### config.mk
export PLATFORM = asap7
export DESIGN_NAME = wb_arbiter
export DESIGN_NICKNAME = d
export VERILOG_FILES = /design/src/rtl/core_pkg.sv /design/src/rtl/wb_scoreboard.sv /design/src/rtl/wb_arbiter.sv
export SDC_FILE = /design/constraint.sdc
export NUM_CORES = 1
export LEC_CHECK = 0
export BUFFER_PORTS_ARGS = -buffer_cell BUFx4_ASAP7_75t_R
export CAP_MARGIN = 20
export CORE_MARGIN = 2
export CORE_UTILIZATION = 52
export CORNER = TC
export DETAILED_ROUTE_END_ITERATION = 8
export PLACE_DENSITY = 0.78
export SLEW_MARGIN = 10
export SYNTH_ARGS = -nofsm -noshare
export SYNTH_HDL_FRONTEND = slang
export SYNTH_SLANG_ARGS = --single-unit
export TNS_END_PERCENT = 30
### constraint.sdc
# times in ps, capacitances in fF
create_clock -name clk_i -period 320 [get_ports clk_i]
set_input_delay 16 -clock clk_i [delete_from_list [all_inputs] [get_ports clk_i]]
set_output_delay 16 -clock clk_i [all_outputs]
set_load 2 [all_outputs]
### src/rtl/core_pkg.sv
// rtl/core_pkg.sv - shared constants and types for the integer core write-back path
// Purpose: register file geometry and the write-back skid FSM state encoding.
// Ports: none (package).
package core_pkg;

    localparam int XLEN  = 32;
    localparam int NREG  = 32;
    localparam int PTR_W = 5;

    typedef enum logic [1:0] {
        SKID_EMPTY  = 2'd0,
        SKID_HELD   = 2'd1,
        SKID_URGENT = 2'd2
    } skid_state_t;

endpackage

### src/rtl/wb_scoreboard.sv
// rtl/wb_scoreboard.sv - pending-write scoreboard for the integer register file
// Purpose: one pending bit per architectural register (x0 never pending).
// Ports:
//   clk_i, rst_i           clock, asynchronous active-high reset
//   set_en_i, set_ptr_i    mark a destination pending (issue)
//   clr_en_i, clr_ptr_i    retire a destination (register file write completed)
//   rs1_ptr_i, rs2_ptr_i   decode source pointers
//   rd_ptr_i               decode destination pointer
//   hazard_o               any of the three pointers is pending
//   busy_o                 any bit pending
module wb_scoreboard #(
    parameter int NREG  = core_pkg::NREG,
    parameter int PTR_W = core_pkg::PTR_W
) (
    input  logic             clk_i,
    input  logic             rst_i,
    input  logic             set_en_i,
    input  logic [PTR_W-1:0] set_ptr_i,
    input  logic             clr_en_i,
    input  logic [PTR_W-1:0] clr_ptr_i,
    input  logic [PTR_W-1:0] rs1_ptr_i,
    input  logic [PTR_W-1:0] rs2_ptr_i,
    input  logic [PTR_W-1:0] rd_ptr_i,
    output logic             hazard_o,
    output logic             busy_o
);
    import core_pkg::*;

    localparam logic [NREG-1:0] X0_MASK = {{(NREG-1){1'b1}}, 1'b0};

    logic [NREG-1:0] pend_q;
    logic [NREG-1:0] set_mask;
    logic [NREG-1:0] clr_mask;

    always_comb begin
        set_mask = '0;
        clr_mask = '0;
        if (set_en_i) set_mask[set_ptr_i] = 1'b1;
        if (clr_en_i) clr_mask[clr_ptr_i] = 1'b1;
    end

    // Set is ORed in after the clear so a same-cycle re-issue keeps the bit.
    always_ff @(posedge clk_i or posedge rst_i) begin
        if (rst_i) begin
            pend_q <= '0;
        end else begin
            pend_q <= ((pend_q & ~clr_mask) | set_mask) & X0_MASK;
        end
    end

    assign hazard_o = pend_q[rs1_ptr_i] | pend_q[rs2_ptr_i] | pend_q[rd_ptr_i];
    assign busy_o   = |pend_q;

`ifndef SYNTHESIS
    // A write to a register nobody is waiting on is legal but suspicious.
    always @(posedge clk_i) begin
        if (!rst_i && clr_en_i && (clr_ptr_i != '0)) begin
            assert (pend_q[clr_ptr_i])
                else $warning("wb_scoreboard: write to non-pending register %0d", clr_ptr_i);
        end
    end
`endif

endmodule

### src/rtl/wb_arbiter.sv
// rtl/wb_arbiter.sv - write-port arbiter for the integer register file
// Purpose: merges ALU and mem results into one registered write stream, with a
//          1-entry ALU skid buffer and a pending-write scoreboard for decode.
// Ports:
//   clk_i, rst_i                         clock, asynchronous active-high reset
//   issue_valid_i, issue_rd_ptr_i        decode issue of a writing instruction
//   rs1_ptr_i, rs2_ptr_i                 decode source pointers
//   hazard_o, busy_o                     scoreboard stall / any-pending
//   alu_valid_i/ready_o/rd_ptr_i/data_i  ALU result handshake
//   mem_valid_i/ready_o/rd_ptr_i/data_i  load / multi-cycle result handshake
//   reg_write_en_o, rd_ptr_o, rd_o       registered register file write port
module wb_arbiter #(
    parameter int XLEN  = core_pkg::XLEN,
    parameter int NREG  = core_pkg::NREG,
    parameter int PTR_W = core_pkg::PTR_W
) (
    input  logic             clk_i,
    input  logic             rst_i,
    input  logic             issue_valid_i,
    input  logic [PTR_W-1:0] issue_rd_ptr_i,
    input  logic [PTR_W-1:0] rs1_ptr_i,
    input  logic [PTR_W-1:0] rs2_ptr_i,
    output logic             hazard_o,
    output logic             busy_o,
    input  logic             alu_valid_i,
    output logic             alu_ready_o,
    input  logic [PTR_W-1:0] alu_rd_ptr_i,
    input  logic [XLEN-1:0]  alu_data_i,
    input  logic             mem_valid_i,
    output logic             mem_ready_o,
    input  logic [PTR_W-1:0] mem_rd_ptr_i,
    input  logic [XLEN-1:0]  mem_data_i,
    output logic             reg_write_en_o,
    output logic [PTR_W-1:0] rd_ptr_o,
    output logic [XLEN-1:0]  rd_o
);
    import core_pkg::*;

    skid_state_t      state_q;
    skid_state_t      state_d;
    logic [PTR_W-1:0] skid_ptr_q;
    logic [XLEN-1:0]  skid_data_q;

    logic             sel_valid;
    logic [PTR_W-1:0] sel_ptr;
    logic [XLEN-1:0]  sel_data;
    logic             skid_load;
    logic             do_write;

    // Readies depend on state only, so neither source sees a combinational
    // path from the other's valid.
    assign alu_ready_o = (state_q == SKID_EMPTY);
    assign mem_ready_o = (state_q != SKID_URGENT);

    // Mem wins a collision; the ALU result parks in the skid. After one more
    // mem win the skid is forced out (URGENT), so it waits at most 2 cycles.
    always_comb begin
        state_d   = state_q;
        sel_valid = 1'b0;
        sel_ptr   = mem_rd_ptr_i;
        sel_data  = mem_data_i;
        skid_load = 1'b0;
        case (state_q)
            SKID_EMPTY: begin
                if (mem_valid_i) begin
                    sel_valid = 1'b1;
                    if (alu_valid_i) begin
                        skid_load = 1'b1;
                        state_d   = SKID_HELD;
                    end
                end else if (alu_valid_i) begin
                    sel_valid = 1'b1;
                    sel_ptr   = alu_rd_ptr_i;
                    sel_data  = alu_data_i;
                end
            end
            SKID_HELD: begin
                sel_valid = 1'b1;
                if (mem_valid_i) begin
                    state_d = SKID_URGENT;
                end else begin
                    sel_ptr  = skid_ptr_q;
                    sel_data = skid_data_q;
                    state_d  = SKID_EMPTY;
                end
            end
            SKID_URGENT: begin
                sel_valid = 1'b1;
                sel_ptr   = skid_ptr_q;
                sel_data  = skid_data_q;
                state_d   = SKID_EMPTY;
            end
            default: state_d = SKID_EMPTY;
        endcase
    end

    // x0 results complete their handshake but never reach the register file.
    assign do_write = sel_valid && (sel_ptr != '0);

    always_ff @(posedge clk_i or posedge rst_i) begin
        if (rst_i) begin
            state_q        <= SKID_EMPTY;
            skid_ptr_q     <= '0;
            skid_data_q    <= '0;
            reg_write_en_o <= 1'b0;
            rd_ptr_o       <= '0;
            rd_o           <= '0;
        end else begin
            state_q        <= state_d;
            reg_write_en_o <= do_write;
            if (skid_load) begin
                skid_ptr_q  <= alu_rd_ptr_i;
                skid_data_q <= alu_data_i;
            end
            if (do_write) begin
                rd_ptr_o <= sel_ptr;
                rd_o     <= sel_data;
            end
        end
    end

    // The register file writes on the falling edge inside the reg_write_en_o
    // cycle, so the pending bit retires on the following rising edge.
    wb_scoreboard #(
        .NREG  (NREG),
        .PTR_W (PTR_W)
    ) u_scoreboard (
        .clk_i     (clk_i),
        .rst_i     (rst_i),
        .set_en_i  (issue_valid_i),
        .set_ptr_i (issue_rd_ptr_i),
        .clr_en_i  (reg_write_en_o),
        .clr_ptr_i (rd_ptr_o),
        .rs1_ptr_i (rs1_ptr_i),
        .rs2_ptr_i (rs2_ptr_i),
        .rd_ptr_i  (issue_rd_ptr_i),
        .hazard_o  (hazard_o),
        .busy_o    (busy_o)
    );

endmodule

### asap7_excerpts/config.mk
# Excerpt of asap7/config.mk
# A value set with ?= is a default, which the design's own settings replace.
export DONT_USE_CELLS          = *x1p*_ASAP7* *xp*_ASAP7*
export DONT_USE_CELLS          += SDF* ICG*
export IO_PLACER_H             ?= M4
export IO_PLACER_V             ?= M5
export PLACE_DENSITY ?= 0.60
export MIN_ROUTING_LAYER       ?= M2
export MIN_CLK_ROUTING_LAYER   ?= M4
export MAX_ROUTING_LAYER       ?= M7
### asap7_excerpts/tech.lef
# Excerpt of asap7/lef/asap7_tech_1x_201209.lef
LAYER M1
  TYPE ROUTING ;
  DIRECTION VERTICAL ;
  PITCH 0.036 ;
  WIDTH 0.018 ;
END M1
LAYER M2
  TYPE ROUTING ;
  DIRECTION HORIZONTAL ;
  WIDTH 0.018 ;
  PITCH 0.045 0.036 ;
END M2
LAYER M3
  TYPE ROUTING ;
  DIRECTION VERTICAL ;
  PITCH 0.036 ;
  WIDTH 0.018 ;
END M3
LAYER M4
  TYPE ROUTING ;
  DIRECTION HORIZONTAL ;
  PITCH 0.048 ;
  WIDTH 0.024 ;
END M4
LAYER M5
  TYPE ROUTING ;
  DIRECTION VERTICAL ;
  PITCH 0.048 ;
  WIDTH 0.024 ;
END M5
LAYER M6
  TYPE ROUTING ;
  DIRECTION HORIZONTAL ;
  PITCH 0.064 ;
  WIDTH 0.032 ;
END M6
LAYER M7
  TYPE ROUTING ;
  DIRECTION VERTICAL ;
  PITCH 0.064 ;
  WIDTH 0.032 ;
  TYPE ROUTING ;
  DIRECTION VERTICAL ;
END M7
# Excerpt of asap7/lef/asap7sc7p5t_28_R_1x_220121a.lef
SITE asap7sc7p5t
  CLASS CORE ;
  SIZE 0.054 BY 0.270 ;
END asap7sc7p5t
### asap7_excerpts/setRC.tcl
# Excerpt of asap7/setRC.tcl
# Resistance in kohm and capacitance in fF, per um of wire. Final timing uses extracted values instead.
set_layer_rc -layer M2 -resistance 4.62311E-02 -capacitance 1.84542E-01
set_layer_rc -layer M3 -resistance 3.63251E-02 -capacitance 1.53955E-01
set_layer_rc -layer M4 -resistance 2.03083E-02 -capacitance 1.89434E-01
set_layer_rc -layer M5 -resistance 1.93005E-02 -capacitance 1.71593E-01
set_layer_rc -layer M6 -resistance 1.18619E-02 -capacitance 1.76146E-01
set_layer_rc -layer M7 -resistance 1.25311E-02 -capacitance 1.47030E-01
set_wire_rc -signal -resistance 3.23151E-02 -capacitance 1.73323E-01
set_wire_rc -clock -resistance 5.13971E-02 -capacitance 1.44549E-01
### asap7_excerpts/cells.lib
/* An excerpt, not the whole library; the values are those that the flow read. It holds, for a
   selection of cell families, the type with the most total area after synthesis (run 1). Some cells
   of the worst setup path after layout (run 1) are included. Some of that path's arcs have their
   delay table, with only the index points near the path's slews and loads. All files have the units
   and conditions of the first. Everything else is left out. */
/* asap7/lib/NLDM/asap7sc7p5t_INVBUF_RVT_TT_nldm_220122.lib.gz */
library (asap7sc7p5t_INVBUF_RVT_TT_nldm_211120) {
  delay_model : table_lookup;
  capacitive_load_unit (1,ff);
  leakage_power_unit : "1pW";
  time_unit : "1ps";
  voltage_unit : "1V";
  nom_temperature : 25;
  nom_voltage : 0.7;
  operating_conditions (PVT_0P7V_25C) {
    process : 1;
    temperature : 25;
    voltage : 0.7;
  }
  lu_table_template (delay_template_7x7_x1) {
    variable_1 : input_net_transition;
    variable_2 : total_output_net_capacitance;
  }
  cell (BUFx4f_ASAP7_75t_R) {
    area : 0.11664;
    pin (Y) {
      direction : output;
      function : "A";
      max_capacitance : 184.32;
      timing () {
        related_pin : "A";
        timing_sense : positive_unate;
        timing_type : combinational;
        cell_fall (delay_template_7x7_x1) {
          index_1 ("5, 10, 20");
          index_2 ("2.88, 5.76, 11.52");
          values ( \
            "17.5583, 20.5875, 25.786", \
            "19.3682, 22.2991, 27.5197", \
            "22.941, 25.9408, 31.1485" \
          );
        }
      }
    }
    pin (A) {
      direction : input;
      capacitance : 1.00419;
      rise_capacitance : 1.00419;
      fall_capacitance : 1.00375;
    }
  }
  cell (INVx2_ASAP7_75t_R) {
    area : 0.05832;
    pin (Y) {
      direction : output;
      function : "!A";
      max_capacitance : 92.16;
      timing () {
        related_pin : "A";
        timing_sense : negative_unate;
        timing_type : combinational;
        cell_fall (delay_template_7x7_x1) {
          index_1 ("20, 40, 80");
          index_2 ("1.44, 2.88, 5.76");
          values ( \
            "9.59509, 12.9774, 18.1067", \
            "12.5998, 17.2747, 24.2315", \
            "16.4394, 22.9061, 32.6405" \
          );
        }
      }
    }
    pin (A) {
      direction : input;
      capacitance : 1.19281;
      rise_capacitance : 1.19281;
      fall_capacitance : 1.19161;
    }
  }
}
/* asap7/lib/NLDM/asap7sc7p5t_OA_RVT_TT_nldm_211120.lib.gz */
library (asap7sc7p5t_OA_RVT_TT_nldm_211120) {
  lu_table_template (delay_template_7x7_x1) {
    variable_1 : input_net_transition;
    variable_2 : total_output_net_capacitance;
  }
  cell (OA211x2_ASAP7_75t_R) {
    area : 0.11664;
    pin (Y) {
      direction : output;
      function : "(A1 * B * C) + (A2 * B * C)";
      max_capacitance : 92.16;
      timing () {
        related_pin : "A1";
        timing_sense : positive_unate;
        timing_type : combinational;
        cell_fall (delay_template_7x7_x1) {
          index_1 ("10, 20");
          index_2 ("1.44, 2.88, 5.76");
          values ( \
            "32.9037, 36.8356, 43.1907", \
            "35.2463, 39.199, 45.577" \
          );
        }
      }
    }
    pin (A1) {
      direction : input;
      capacitance : 0.488092;
      rise_capacitance : 0.483123;
      fall_capacitance : 0.488092;
    }
    pin (A2) {
      direction : input;
      capacitance : 0.516908;
      rise_capacitance : 0.516651;
      fall_capacitance : 0.516908;
    }
    pin (B) {
      direction : input;
      capacitance : 0.393812;
      rise_capacitance : 0.393812;
      fall_capacitance : 0.387549;
    }
    pin (C) {
      direction : input;
      capacitance : 0.404454;
      rise_capacitance : 0.404454;
      fall_capacitance : 0.395856;
    }
  }
  cell (OA21x2_ASAP7_75t_R) {
    area : 0.10206;
    leakage_power () {
      value : 177.822;
    }
    pin (Y) {
      direction : output;
      function : "(A1 * B) + (A2 * B)";
      max_capacitance : 92.16;
    }
    pin (A1) {
      direction : input;
      capacitance : 0.554684;
      rise_capacitance : 0.547145;
      fall_capacitance : 0.554684;
    }
    pin (A2) {
      direction : input;
      capacitance : 0.584891;
      rise_capacitance : 0.583924;
      fall_capacitance : 0.584891;
    }
    pin (B) {
      direction : input;
      capacitance : 0.572654;
      rise_capacitance : 0.572654;
      fall_capacitance : 0.565111;
    }
  }
}
/* asap7/lib/NLDM/asap7sc7p5t_SEQ_RVT_TT_nldm_220123.lib */
library (asap7sc7p5t_SEQ_RVT_TT_nldm_220123) {
  lu_table_template (delay_template_7x7) {
    variable_1 : input_net_transition;
    variable_2 : total_output_net_capacitance;
  }
  cell (DFFASRHQNx1_ASAP7_75t_R) {
    area : 0.37908;
    leakage_power () {
      value : 288.555;
    }
    pin (QN) {
      direction : output;
      function : "IQN";
      max_capacitance : 46.08;
      timing () {
        related_pin : "CLK";
        timing_sense : non_unate;
        timing_type : rising_edge;
        cell_rise (delay_template_7x7) {
          index_1 ("20, 40");
          index_2 ("2.88, 5.76, 11.52");
          values ( \
            "70.0939, 84.197, 108.496", \
            "75.668, 89.7751, 114.05" \
          );
        }
      }
    }
    pin (CLK) {
      direction : input;
      capacitance : 0.462899;
      rise_capacitance : 0.462899;
      fall_capacitance : 0.461096;
    }
    pin (D) {
      direction : input;
      capacitance : 0.561679;
      rise_capacitance : 0.561679;
      fall_capacitance : 0.558755;
    }
    pin (RESETN) {
      direction : input;
      capacitance : 0.73979;
      rise_capacitance : 0.73979;
      fall_capacitance : 0.737324;
    }
    pin (SETN) {
      direction : input;
      capacitance : 1.07945;
      rise_capacitance : 1.07724;
      fall_capacitance : 1.07945;
    }
    ff (IQN,IQNN) {
      clear : "!SETN";
      clocked_on : "CLK";
      next_state : "!D";
      preset : "!RESETN";
    }
  }
}
/* asap7/lib/NLDM/asap7sc7p5t_SIMPLE_RVT_TT_nldm_211120.lib.gz */
library (asap7sc7p5t_SIMPLE_RVT_TT_nldm_211120) {
  lu_table_template (delay_template_7x7_x1) {
    variable_1 : input_net_transition;
    variable_2 : total_output_net_capacitance;
  }
  cell (AND2x2_ASAP7_75t_R) {
    area : 0.08748;
    leakage_power () {
      value : 149.786;
    }
    pin (Y) {
      direction : output;
      function : "(A * B)";
      max_capacitance : 92.16;
    }
    pin (A) {
      direction : input;
      capacitance : 0.483326;
      rise_capacitance : 0.483326;
      fall_capacitance : 0.470103;
    }
    pin (B) {
      direction : input;
      capacitance : 0.526322;
      rise_capacitance : 0.526025;
      fall_capacitance : 0.526322;
    }
  }
  cell (NAND2x1_ASAP7_75t_R) {
    area : 0.08748;
    leakage_power () {
      value : 91.2355;
    }
    pin (Y) {
      direction : output;
      function : "(!A) + (!B)";
      max_capacitance : 46.08;
    }
    pin (A) {
      direction : input;
      capacitance : 0.990183;
      rise_capacitance : 0.990183;
      fall_capacitance : 0.953971;
    }
    pin (B) {
      direction : input;
      capacitance : 0.990331;
      rise_capacitance : 0.988843;
      fall_capacitance : 0.990331;
    }
  }
  cell (OR4x1_ASAP7_75t_R) {
    area : 0.10206;
    pin (Y) {
      direction : output;
      function : "(A) + (B) + (C) + (D)";
      max_capacitance : 46.08;
      timing () {
        related_pin : "A";
        timing_sense : positive_unate;
        timing_type : combinational;
        cell_fall (delay_template_7x7_x1) {
          index_1 ("5, 10, 20, 40");
          index_2 ("0.72, 1.44");
          values ( \
            "31.7586, 35.8419", \
            "32.5444, 36.6141", \
            "34.8746, 38.9533", \
            "40.6072, 44.657" \
          );
        }
      }
      timing () {
        related_pin : "D";
        timing_sense : positive_unate;
        timing_type : combinational;
        cell_fall (delay_template_7x7_x1) {
          index_1 ("10, 20");
          index_2 ("0.72, 1.44, 2.88");
          values ( \
            "37.6846, 41.7428, 48.3407", \
            "39.549, 43.6281, 50.2253" \
          );
        }
      }
    }
    pin (A) {
      direction : input;
      capacitance : 0.596175;
      rise_capacitance : 0.596175;
      fall_capacitance : 0.592498;
    }
    pin (B) {
      direction : input;
      capacitance : 0.551855;
      rise_capacitance : 0.541074;
      fall_capacitance : 0.551855;
    }
    pin (C) {
      direction : input;
      capacitance : 0.547777;
      rise_capacitance : 0.537029;
      fall_capacitance : 0.547777;
    }
    pin (D) {
      direction : input;
      capacitance : 0.567232;
      rise_capacitance : 0.554792;
      fall_capacitance : 0.567232;
    }
  }
}
# After elaboration in Yosys (flattened, before gate mapping)
# Index checks and enable logic that the tools add are counted.
# word_totals
regBits,108
output_inout_bits,42
wordCells,60
# op_classes
order_cmp,6
eq_ne,5
n_mux,29
bitwise,5
reduce_logical,8
# ops
operator,count
2-to-1 mux 32 bit,5
case mux 32 bit (3 select lines),1
bitwise AND 32 bit,1
NOT 32 bit,1
bitwise OR 32 bit,1
OR reduction 31 bit,1
"less-than comparator 5 x 6 -> 1 bit, second input constant",4
binary-select mux 1 bit (select 5 bit),3
2-to-1 mux 5 bit,3
case mux 5 bit (3 select lines),1
demux 1 bit (select 5 bit),2
">= comparator 5 x 1 -> 1 bit, second input constant",2
2-to-1 mux 1 bit,9
2-to-1 mux 2 bit,3
nonzero test 5 bit,1
"!= test 2 bit, second input constant",2
case mux 2 bit (2 select lines),1
logical AND 1 bit,3
"== test 2 x 1 -> 1 bit, second input constant",1
"== test 2 bit, second input constant",1
logical NOT 2 bit,1
"!= test 2 x 1 -> 1 bit, second input constant",1
bitwise OR 1 bit,2
case mux 1 bit (2 select lines),1
2 further kinds,2

# Depth between registers and ports, before layout
# Gate-level depths: netlist (run 1).
# logic_depth
depth_word,8
depth_mapped,10
ltp_nobuf,7

# Modules after synthesis
# A second synthesis (run 1) with hierarchy kept.
# hier_totals
cells_unflattened,781
area_unflattened_um2,103.780
# modules_own_cells
module,instances,cells_each,area_each_um2,seq_area_each_um2
wb_arbiter,1,445,64.006,29.189
wb_scoreboard,1,336,39.774,11.751

# Worst setup path after synthesis (run 1)
# OpenSTA, ideal clock, no wires.
# synth_timing
path_kind,flip-flop to flip-flop
startpoint,register state_q[1]
endpoint,register rd_o[10]
setup_ps,28.4
arrival_ps,299.7
required_ps,291.6
slack_ps,-8.1
path_stages_with_launch,10
path_buffers,3
synth_period_minus_slack_ps,328.1
path_cell_list,DFFASRHQNx1 -> BUFx6f -> AND2x4 -> OA21x2 -> AO221x1 -> OR4x1 -> OA31x2 -> BUFx6f -> BUFx12f -> AOI221x1
# synth_via
elab_chain_cells,4
elab_cells_between_ends,9
# synth_lines
element,line_no,text
from (decl),wb_arbiter.sv:39,skid_state_t state_q;
from (signal assigned),wb_arbiter.sv:109,state_q <= state_d;
== test 2 bit (tied with other cells),wb_arbiter.sv:63,case (state_q)
case mux 5 bit (3 select lines) or OR reduction 2 bit (tied branches),n/a,
nonzero test 5 bit or case mux 1 bit (2 select lines) (tied branches),"wb_arbiter.sv:98, wb_arbiter.sv:63",
logical AND 1 bit,wb_arbiter.sv:98,assign do_write = sel_valid && (sel_ptr != '0);
to (signal assigned),wb_arbiter.sv:117,rd_o <= sel_data;
to (decl),wb_arbiter.sv:35,output logic [XLEN-1:0] rd_o
# Several ways; a longest one is shown, not always the timed one.
# A chain may end at the register's enable or synchronous reset.

# Worst setup path in the final report (run 1)
# layout_timing
startpoint,register u_scoreboard.pend_q[16]
endpoint,output port hazard_o
# layout_via
elab_chain_cells,4
elab_cells_between_ends,8
# layout_lines
element,line_no,text
from (decl),wb_scoreboard.sv:31,logic [NREG-1:0] pend_q;
from (signal assigned),wb_scoreboard.sv:47,pend_q <= ((pend_q & ~clr_mask) | set_mask) & X0_MASK;
binary-select mux 1 bit (select 5 bit),wb_scoreboard.sv:51,assign hazard_o = pend_q[rs1_ptr_i] | pend_q[rs2_ptr_i] | pend_q[rd_ptr_i];
2-to-1 mux 1 bit (not written as such),wb_scoreboard.sv:51,
bitwise OR 1 bit,wb_scoreboard.sv:51,
bitwise OR 1 bit *,wb_scoreboard.sv:51,
to (decl),wb_arbiter.sv:23,"output logic hazard_o,"
# Every way passes the cells marked *; elsewhere a longest branch is shown, timed or not. The select of a mux whose other input is x is not followed.

# Cells and area after synthesis (run 1), for the excerpt's cell types
# synth_cell_usage
cell,count,area_um2
DFFASRHQNx1,108,40.941
OA21x2,79,8.063
AND2x2,78,6.823
NAND2x1,78,6.823
OA211x2,44,5.132
OR4x1,13,1.327
INVx2,1,0.058
other types (30),396,38.870
all cells,797,108.038

# Cell delays on the worst setup path of the routed design (run 1)
# Loads are pin plus wire capacitance. Wire resistance can move a delay away from a plain table lookup.
# layout_path_start
path_kind,flip-flop to output port
launch_clock_arrival_ps,66.5
# layout_path_arcs
cell,pins,edge_in_out,wire_delay_in_ps,in_slew_ps,fanout,load_cap_fF,arc_delay_ps,t_out_ps
DFFASRHQNx1,CLK to QN,rise to rise,0.0,29.7,3,3.13,73.8,140.3
INVx2,A to Y,rise to fall,0.5,42.1,2,1.26,12.2,153.0
OA211x2,A1 to Y,fall to fall,0.1,13.2,1,0.55,31.2,184.3
OA211x2,A1 to Y,fall to fall,0.0,12.4,1,0.62,31.2,215.5
OR4x1,D to Y,fall to fall,0.0,12.6,1,0.75,38.3,253.9
OR4x1,A to Y,fall to fall,0.1,14.0,1,1.29,36.6,290.6
OR4x1,A to Y,fall to fall,0.2,18.3,1,1.08,36.5,327.3
BUFx4f,A to Y,fall to fall,0.0,16.5,1,2.17,20.9,348.2
# layout_capture
arrival_ps,348.5
required_ps,304.0
slack_ps,-44.5

==> impl_results.md, run 1 <==
- Status: complete, but fails checks
- Failing checks: negative setup slack
- Insertion delay to the later sink of the worst-skew pair: 69 ps
- Setup_tns: -309 ps
- Rows: 52
- Crit. End Element: output port
- Number of buffers added on ports: 135
- Layout area overhead: 31.6%
- Post-synth top cells: 108 x DFFASRHQNx1, 97 x INVx1, 79 x OA21x2
- Final Hold Vio Count: 0
- Ys async rst share: 1.00
- Gpl congestion: 0.572
- Setup slack after layout: -44.5 ps
- Slew HR: 0.468
- Peak supply drop: 3.78 mV
- Clock share of power: 0.138
- Residual DRC count: 0
- Most common cell in the netlist: DFFASRHQNx1
- CP Cell Sequence: INVx2 -> OA211x2 -> OA211x2 -> OR4x1 -> OR4x1 -> OR4x1 -> BUFx4f
- Least-Margin Pin Slew: 170 ps
- DP Area: 130 um2
- Clock slew at reported path FFs: 33 ps
- Critical path required time: 304 ps
- Initial Util: 0.538
- Mapped Area: 108 um2
- Startpoint Class: flop
- Syn Inst Count: 797
- Yosys Warn Count: 1
- Register area share after synthesis: 0.379
- Final min period: 364 ps
- Final WL: 2760 um
- ANT cells: 0
- GR Overflow Total: 0
- Worst Clk Skew: 6.06 ps
- Synth top area share: 0.379
- Largest stage delay, worst path: 74 ps
- Drt pass-1 iters: 4
- Total CTS buffers: 9
- Die extent in x: 18.4 um
- Final setup violation count: 36
- Top Ports: 136
- Routed len/inst: 2.15 um
- CTS tree: done
- DRT iter0 DRCs: 261
- Switching fraction of total power: 0.370
- Cell area after layout: 142 um2
- Clock root buffer: BUFx4
- Final ANT Viol Nets: 0
- Max Cap Violations: 0
- Tot Pwr: 1.60 mW
- Core area: 201 um2
- Power Internal: 1.01 mW
- Sequential Power Share: 0.385
- Largest net degree at the start of global routing: 52
- Critical path's slowest cell: DFFASRHQNx1
- Vias in the first global route: 8370
- CTS Buffer Depth: 2
- Synth top area cells: DFFASRHQNx1 38%, OA21x2 7.5%, AND2x2 6.3%
- H-Tree Depth: 3
- Crit-path max FO: 3
- Final Max Tran Viols: 0
- Vias: 9302
- Layout cell share with drive strength beyond 1: 0.465
- Synth area leader: DFFASRHQNx1
- Period utilization: 1.14
- Switching power summed over all nets: 0.591 mW
- HPWL Detailed: 2040 um
- Via-to-Cell Ratio: 7.26
- Nets: 1268
- Clock sink total: 108
- FF+latch count, synth: 108
- Power Density: 11200 nW/um2
- Post-synth cell types: 37
- GR Util All Layers: 0.0957
- WS Path Type: flop to output port
- Worst endpoint data arrival time: 348 ps
- Die height: 18.4 um
- Most used DFF post-synth: DFFASRHQNx1
- Logic pwr share: 0.478
- RSZ-0062 raised after global routing: yes
- Leak Pwr: 105 nW
- First-pass GRT wire length: 4290 um
- Mapped Avg Cell Area: 0.136 um2
- Most used cell, CP: OR4x1
- Die area: 339 um2
- Max Clk Rate: 2740 MHz
- HP Class: input port to flop
## state kept, by name (all words and copies together), names as in the netlist
register and cells:
state_q 2, u_scoreboard.pend_q 31, skid_data_q 32, rd_o 32, skid_ptr_q 5, rd_ptr_o 5, reg_write_en_o 1
## metal layers
layer,vias to the layer above,track usage,routed length [um]
M3,717,0.194,1350
M6,0,0,0
M1,3445,-,-
M5,0,0.0258,96
M4,100,0.0328,367
M7,-,0,0
M2,5040,0.214,941
## power groups by stage
| stage | clock network [mW] | logic (mW) | registers [mW] |
|---|---|---|---|
| after floorplan | 0 | 0.494 | 0.634 |
| after global placement | 0 | 0.714 | 0.623 |
| after detailed placement | 0 | 0.720 | 0.625 |
| after CTS | 0.220 | 0.752 | 0.614 |
| after global routing | 0.233 | 0.798 | 0.623 |
| final | 0.220 | 0.763 | 0.615 |
## kinds of logic after synthesis
group	after synthesis	share of synthesized area
buf+inv	155	0.0862
flops	108	0.379
other cells	1	0.000405
simple gates	252	0.211
compound gates	281	0.323
## worst max-delay path: cells and delay by family (launching register included)
family | cells | cell delay, ps
AO/OA/AOI/OAI | 2 | 62
buffers and inverters | 2 | 33
flip-flops | 1 | 74
AND/OR/NAND/NOR | 3 | 111
## path summary, 6_finish.rpt
kind                                                         from                                end  slack [ps]  cells after the start
worst max-delay path            u_scoreboard.pend_q[16]$_DFF_PP0_                           hazard_o         -44                      7
worst min-delay path                                issue_valid_i  u_scoreboard.pend_q[23]$_DFF_PP0_           3                      4
worst max register to register             state_q[1]$_DFFE_PP0P_               rd_o[31]$_DFFE_PP0P_         -13                      8
worst min register to register          skid_ptr_q[2]$_DFFE_PP0P_          skid_ptr_q[2]$_DFFE_PP0P_          59                      1
max in group asynchronous                                   rst_i             state_q[0]$_DFFE_PP0P_         186                      5
min in group asynchronous                                   rst_i                rd_o[7]$_DFFE_PP0P_          14                      4
## repair_timing
item,in CTS,in global routing
hold buffers,117,2
resized for setup,3,10
setup buffers,2,2
setup endpoints to repair,3,36
gates cloned,0,4
hold endpoints to repair,138,17
pin swaps,5,17
## cells in the final DEF (no fill, tap or decap), drive strengths merged, types with 9 or more instances in the layout
cell type and count:
AOI221 32, AOI22 32, AND3 30, AND2 80, TIEHI 108, OR4 13
OA211 44, NOR2 14, AND4 11, BUF 327, NAND2 78, INV 101
DFFASRHQN 108, OA21 79, OAI21 25, AOI21 9, OR3 18, AO21 41
## through the flow
step                setup WS [ps]  std cells  hold WS, ps   util
finish                      -44.5       1282         3.40  0.708
global route                -54.3       1282         1.18  0.708
CTS                         -46.6       1274        0.188  0.702
detailed placement          0.180       1140         49.2  0.649
global placement             1.58       1140         48.9  0.649
floorplan                   -2.73        904         21.9      -
## cell type report
type	count	area (um2)
Inverter	98	4.36
Fill cell	1002	58.7
Tie cell	108	4.72
Tap cell	104	3.03
Multi-Input combinational cell	533	57.8
Timing Repair Buffer	316	29.4
Sequential cell	108	40.9
Clock inverter	4	0.583
Clock buffer	11	1.30
No activity file was read; power rests on OpenSTA's default activity.
==> inputs of run 2 (changes only) <==
==> constraint.sdc (replaced) <==
# times in ps, capacitances in fF
create_clock -name clk_i -period 320 [get_ports clk_i]
set_input_delay 32 -clock clk_i [delete_from_list [all_inputs] [get_ports clk_i]]
set_output_delay 32 -clock clk_i [all_outputs]
set_load 2 [all_outputs]
==> impl_results.md, run 2 (synthesized netlist as in run 1, its figures left out) <==
- Layout cell share with drive strength beyond 1: 0.439
- Area occupied by multi-input gates: 57.8 um2
- Core area: 201 um2
- DRT iter0 DRCs: 260
- Clock share of power: 0.141
- Routed len/inst: 2.17 um
- Final Max Tran Viols: 0
- Residual DRC count: 0
- Insertion delay to the later sink of the worst-skew pair: 70 ps
- WL M2: 948 um
- Nets: 1216
- Period utilization: 1.19
- Max Cap Violations: 0
- Rows: 52
- Switching power summed over all nets: 0.599 mW
- Worst endpoint data arrival time: 349 ps
- Die area: 339 um2
- Power Density: 11600 nW/um2
- Final ANT Viol Nets: 0
- DP Area: 132 um2
- CTS tree: done
- ANT cells: 0
- Drt pass-1 iters: 4
- Via-to-Cell Ratio: 7.16
- Final std cells w/o fill: 1231
- CTS Buffer Depth: 2
- DP Worst Slack: -11.8 ps
- Number of buffers added on ports: 135
- Clock sink total: 108
- Die extent in x: 18.4 um
- Most frequent cells in the layout: 143 x BUFx4, 108 x DFFASRHQNx1, 108 x TIEHIx1
- Final min period: 381 ps
- Worst Clk Skew: 6.93 ps
- Largest stage delay, worst path: 67 ps
- Layout area overhead: 28.1%
- H-Tree Depth: 3
- Most used cell, CP: OR4x1
- Vias: 8820
- Top Ports: 136
- Logic pwr share: 0.477
- Total CTS buffers: 9
- Cell area after layout: 138 um2
- Setup slack after layout: -60.8 ps
- WS Path Type: flop to output port
- Initial Util: 0.538
- Clock slew at reported path FFs: 33 ps
- Sequential Power Share: 0.381
- RSZ-0062 raised after global routing: yes
- Leak Pwr: 102 nW
- Flop-to-flop setup slack: -6 ps
- GR Overflow Total: 0
- M3 wire len: 1290 um
- HPWL Detailed: 2060 um
- Max Clk Rate: 2630 MHz
- Failing checks: negative setup slack
- Final setup violation count: 35
- Vias in the first global route: 8023
- Final Hold Vio Count: 0
- Tot Pwr: 1.61 mW
- Final hold slack: 1.45 ps
- Commonest non-fill, non-tap cell in the layout: BUFx4
- CP Cell Sequence: NAND2x1 -> OA211x2 -> OA211x2 -> OR4x1 -> OR4x1 -> OR4x1 -> BUFx4f
- Setup_tns: -201 ps
- Slew HR: 0.569
- Die height: 18.4 um
- Startpoint Class: flop
- Largest regs: rd_o: 32 flops, skid_data_q: 32 flops, u_scoreboard.pend_q: 31 flops
- Critical path required time: 288 ps
- First-pass GRT wire length: 4140 um
- Final WL: 2670 um
- R2r endpoint: rd_o[24]$_DFFE_PP0P_
- Gpl congestion: 0.575
- Crit. End Element: output port
- Critical path's slowest cell: DFFASRHQNx1
- R2r worst-path depth: 8
- Clock root buffer: BUFx4
- HP Class: input port to async pin
- Post-layout util: 0.689
- Fillers: 1051
- FF-to-FF Start: state_q[1]$_DFFE_PP0P_
- Reg area: 40.9 um2
- Peak supply drop: 3.91 mV
- GR Util All Layers: 0.0921
- Least-Margin Pin Slew: 138 ps
- Switching fraction of total power: 0.372
- Power Internal: 1.01 mW
- Crit-path max FO: 2
- Number of placed instances with taps included: 1162
- Status: complete, but fails checks
- M4 WL: 344 um
- Largest net degree at the start of global routing: 41
-- run 2: cell types whose count changed in the layout (fill, tap and decap cells not counted), sizes merged --
cell	previous run	this run
INV	101	102
BUF	327	275
-- run 2: repair_timing --
item,CTS,global route
pin swaps,12,17
setup endpoints to repair,25,37
hold buffers,39,9
cloned,0,1
hold endpoints to repair,77,9
resized for setup,3,4
setup buffers,3,1
-- run 2: worst max-delay path by stage --
stage | from | endpoint | slack (ps) | cells past startpoint
after floorplan | state_q[1]$_DFFE_PP0P_ | rd_o[10]$_DFFE_PP0P_ | -3 | 9
after global placement | issue_rd_ptr_i[0] | hazard_o | -11 | 8
after detailed placement | issue_rd_ptr_i[0] | hazard_o | -12 | 8
after CTS | u_scoreboard.pend_q[15]$_DFF_PP0_ | hazard_o | -61 | 8
after global routing | u_scoreboard.pend_q[15]$_DFF_PP0_ | hazard_o | -72 | 8
final | u_scoreboard.pend_q[17]$_DFF_PP0_ | hazard_o | -61 | 7
-- run 2: layout make-up --
type                            count  area share
Sequential cell                   108       0.296
Multi-Input combinational cell    533       0.418
Inverter                           98      0.0313
Tie cell                          108      0.0341
Clock inverter                      5     0.00527
Tap cell                          104      0.0219
Clock buffer                       11     0.00916
Timing Repair Buffer              264       0.185
-- run 2: per-layer routing --
metal | GRT usage | vias to the layer above | share of wire
M4 | 0.0330 | 84 | 0.13
M1 | - | 3342 | -
M7 | 0 | - | 0
M3 | 0.187 | 630 | 0.48
M6 | 0 | 0 | 0
M5 | 0.0198 | 0 | 0.032
M2 | 0.210 | 4764 | 0.36
-- run 2: critical path: cells and delay by family (launching register included) --
family,cells,cell delay [ps]
AND/OR/NAND/NOR,4,123
flip-flops,1,67
AO/OA/AOI/OAI,2,68
buffers and inverters,1,21
-- run 2: power by group through the flow --
stage	Sequential, mW	Combinational [mW]	Clock, mW
floorplan	0.634	0.494	0
global placement	0.623	0.740	0
detailed placement	0.625	0.747	0
CTS	0.612	0.762	0.227
global route	0.621	0.801	0.239
finish	0.613	0.767	0.227
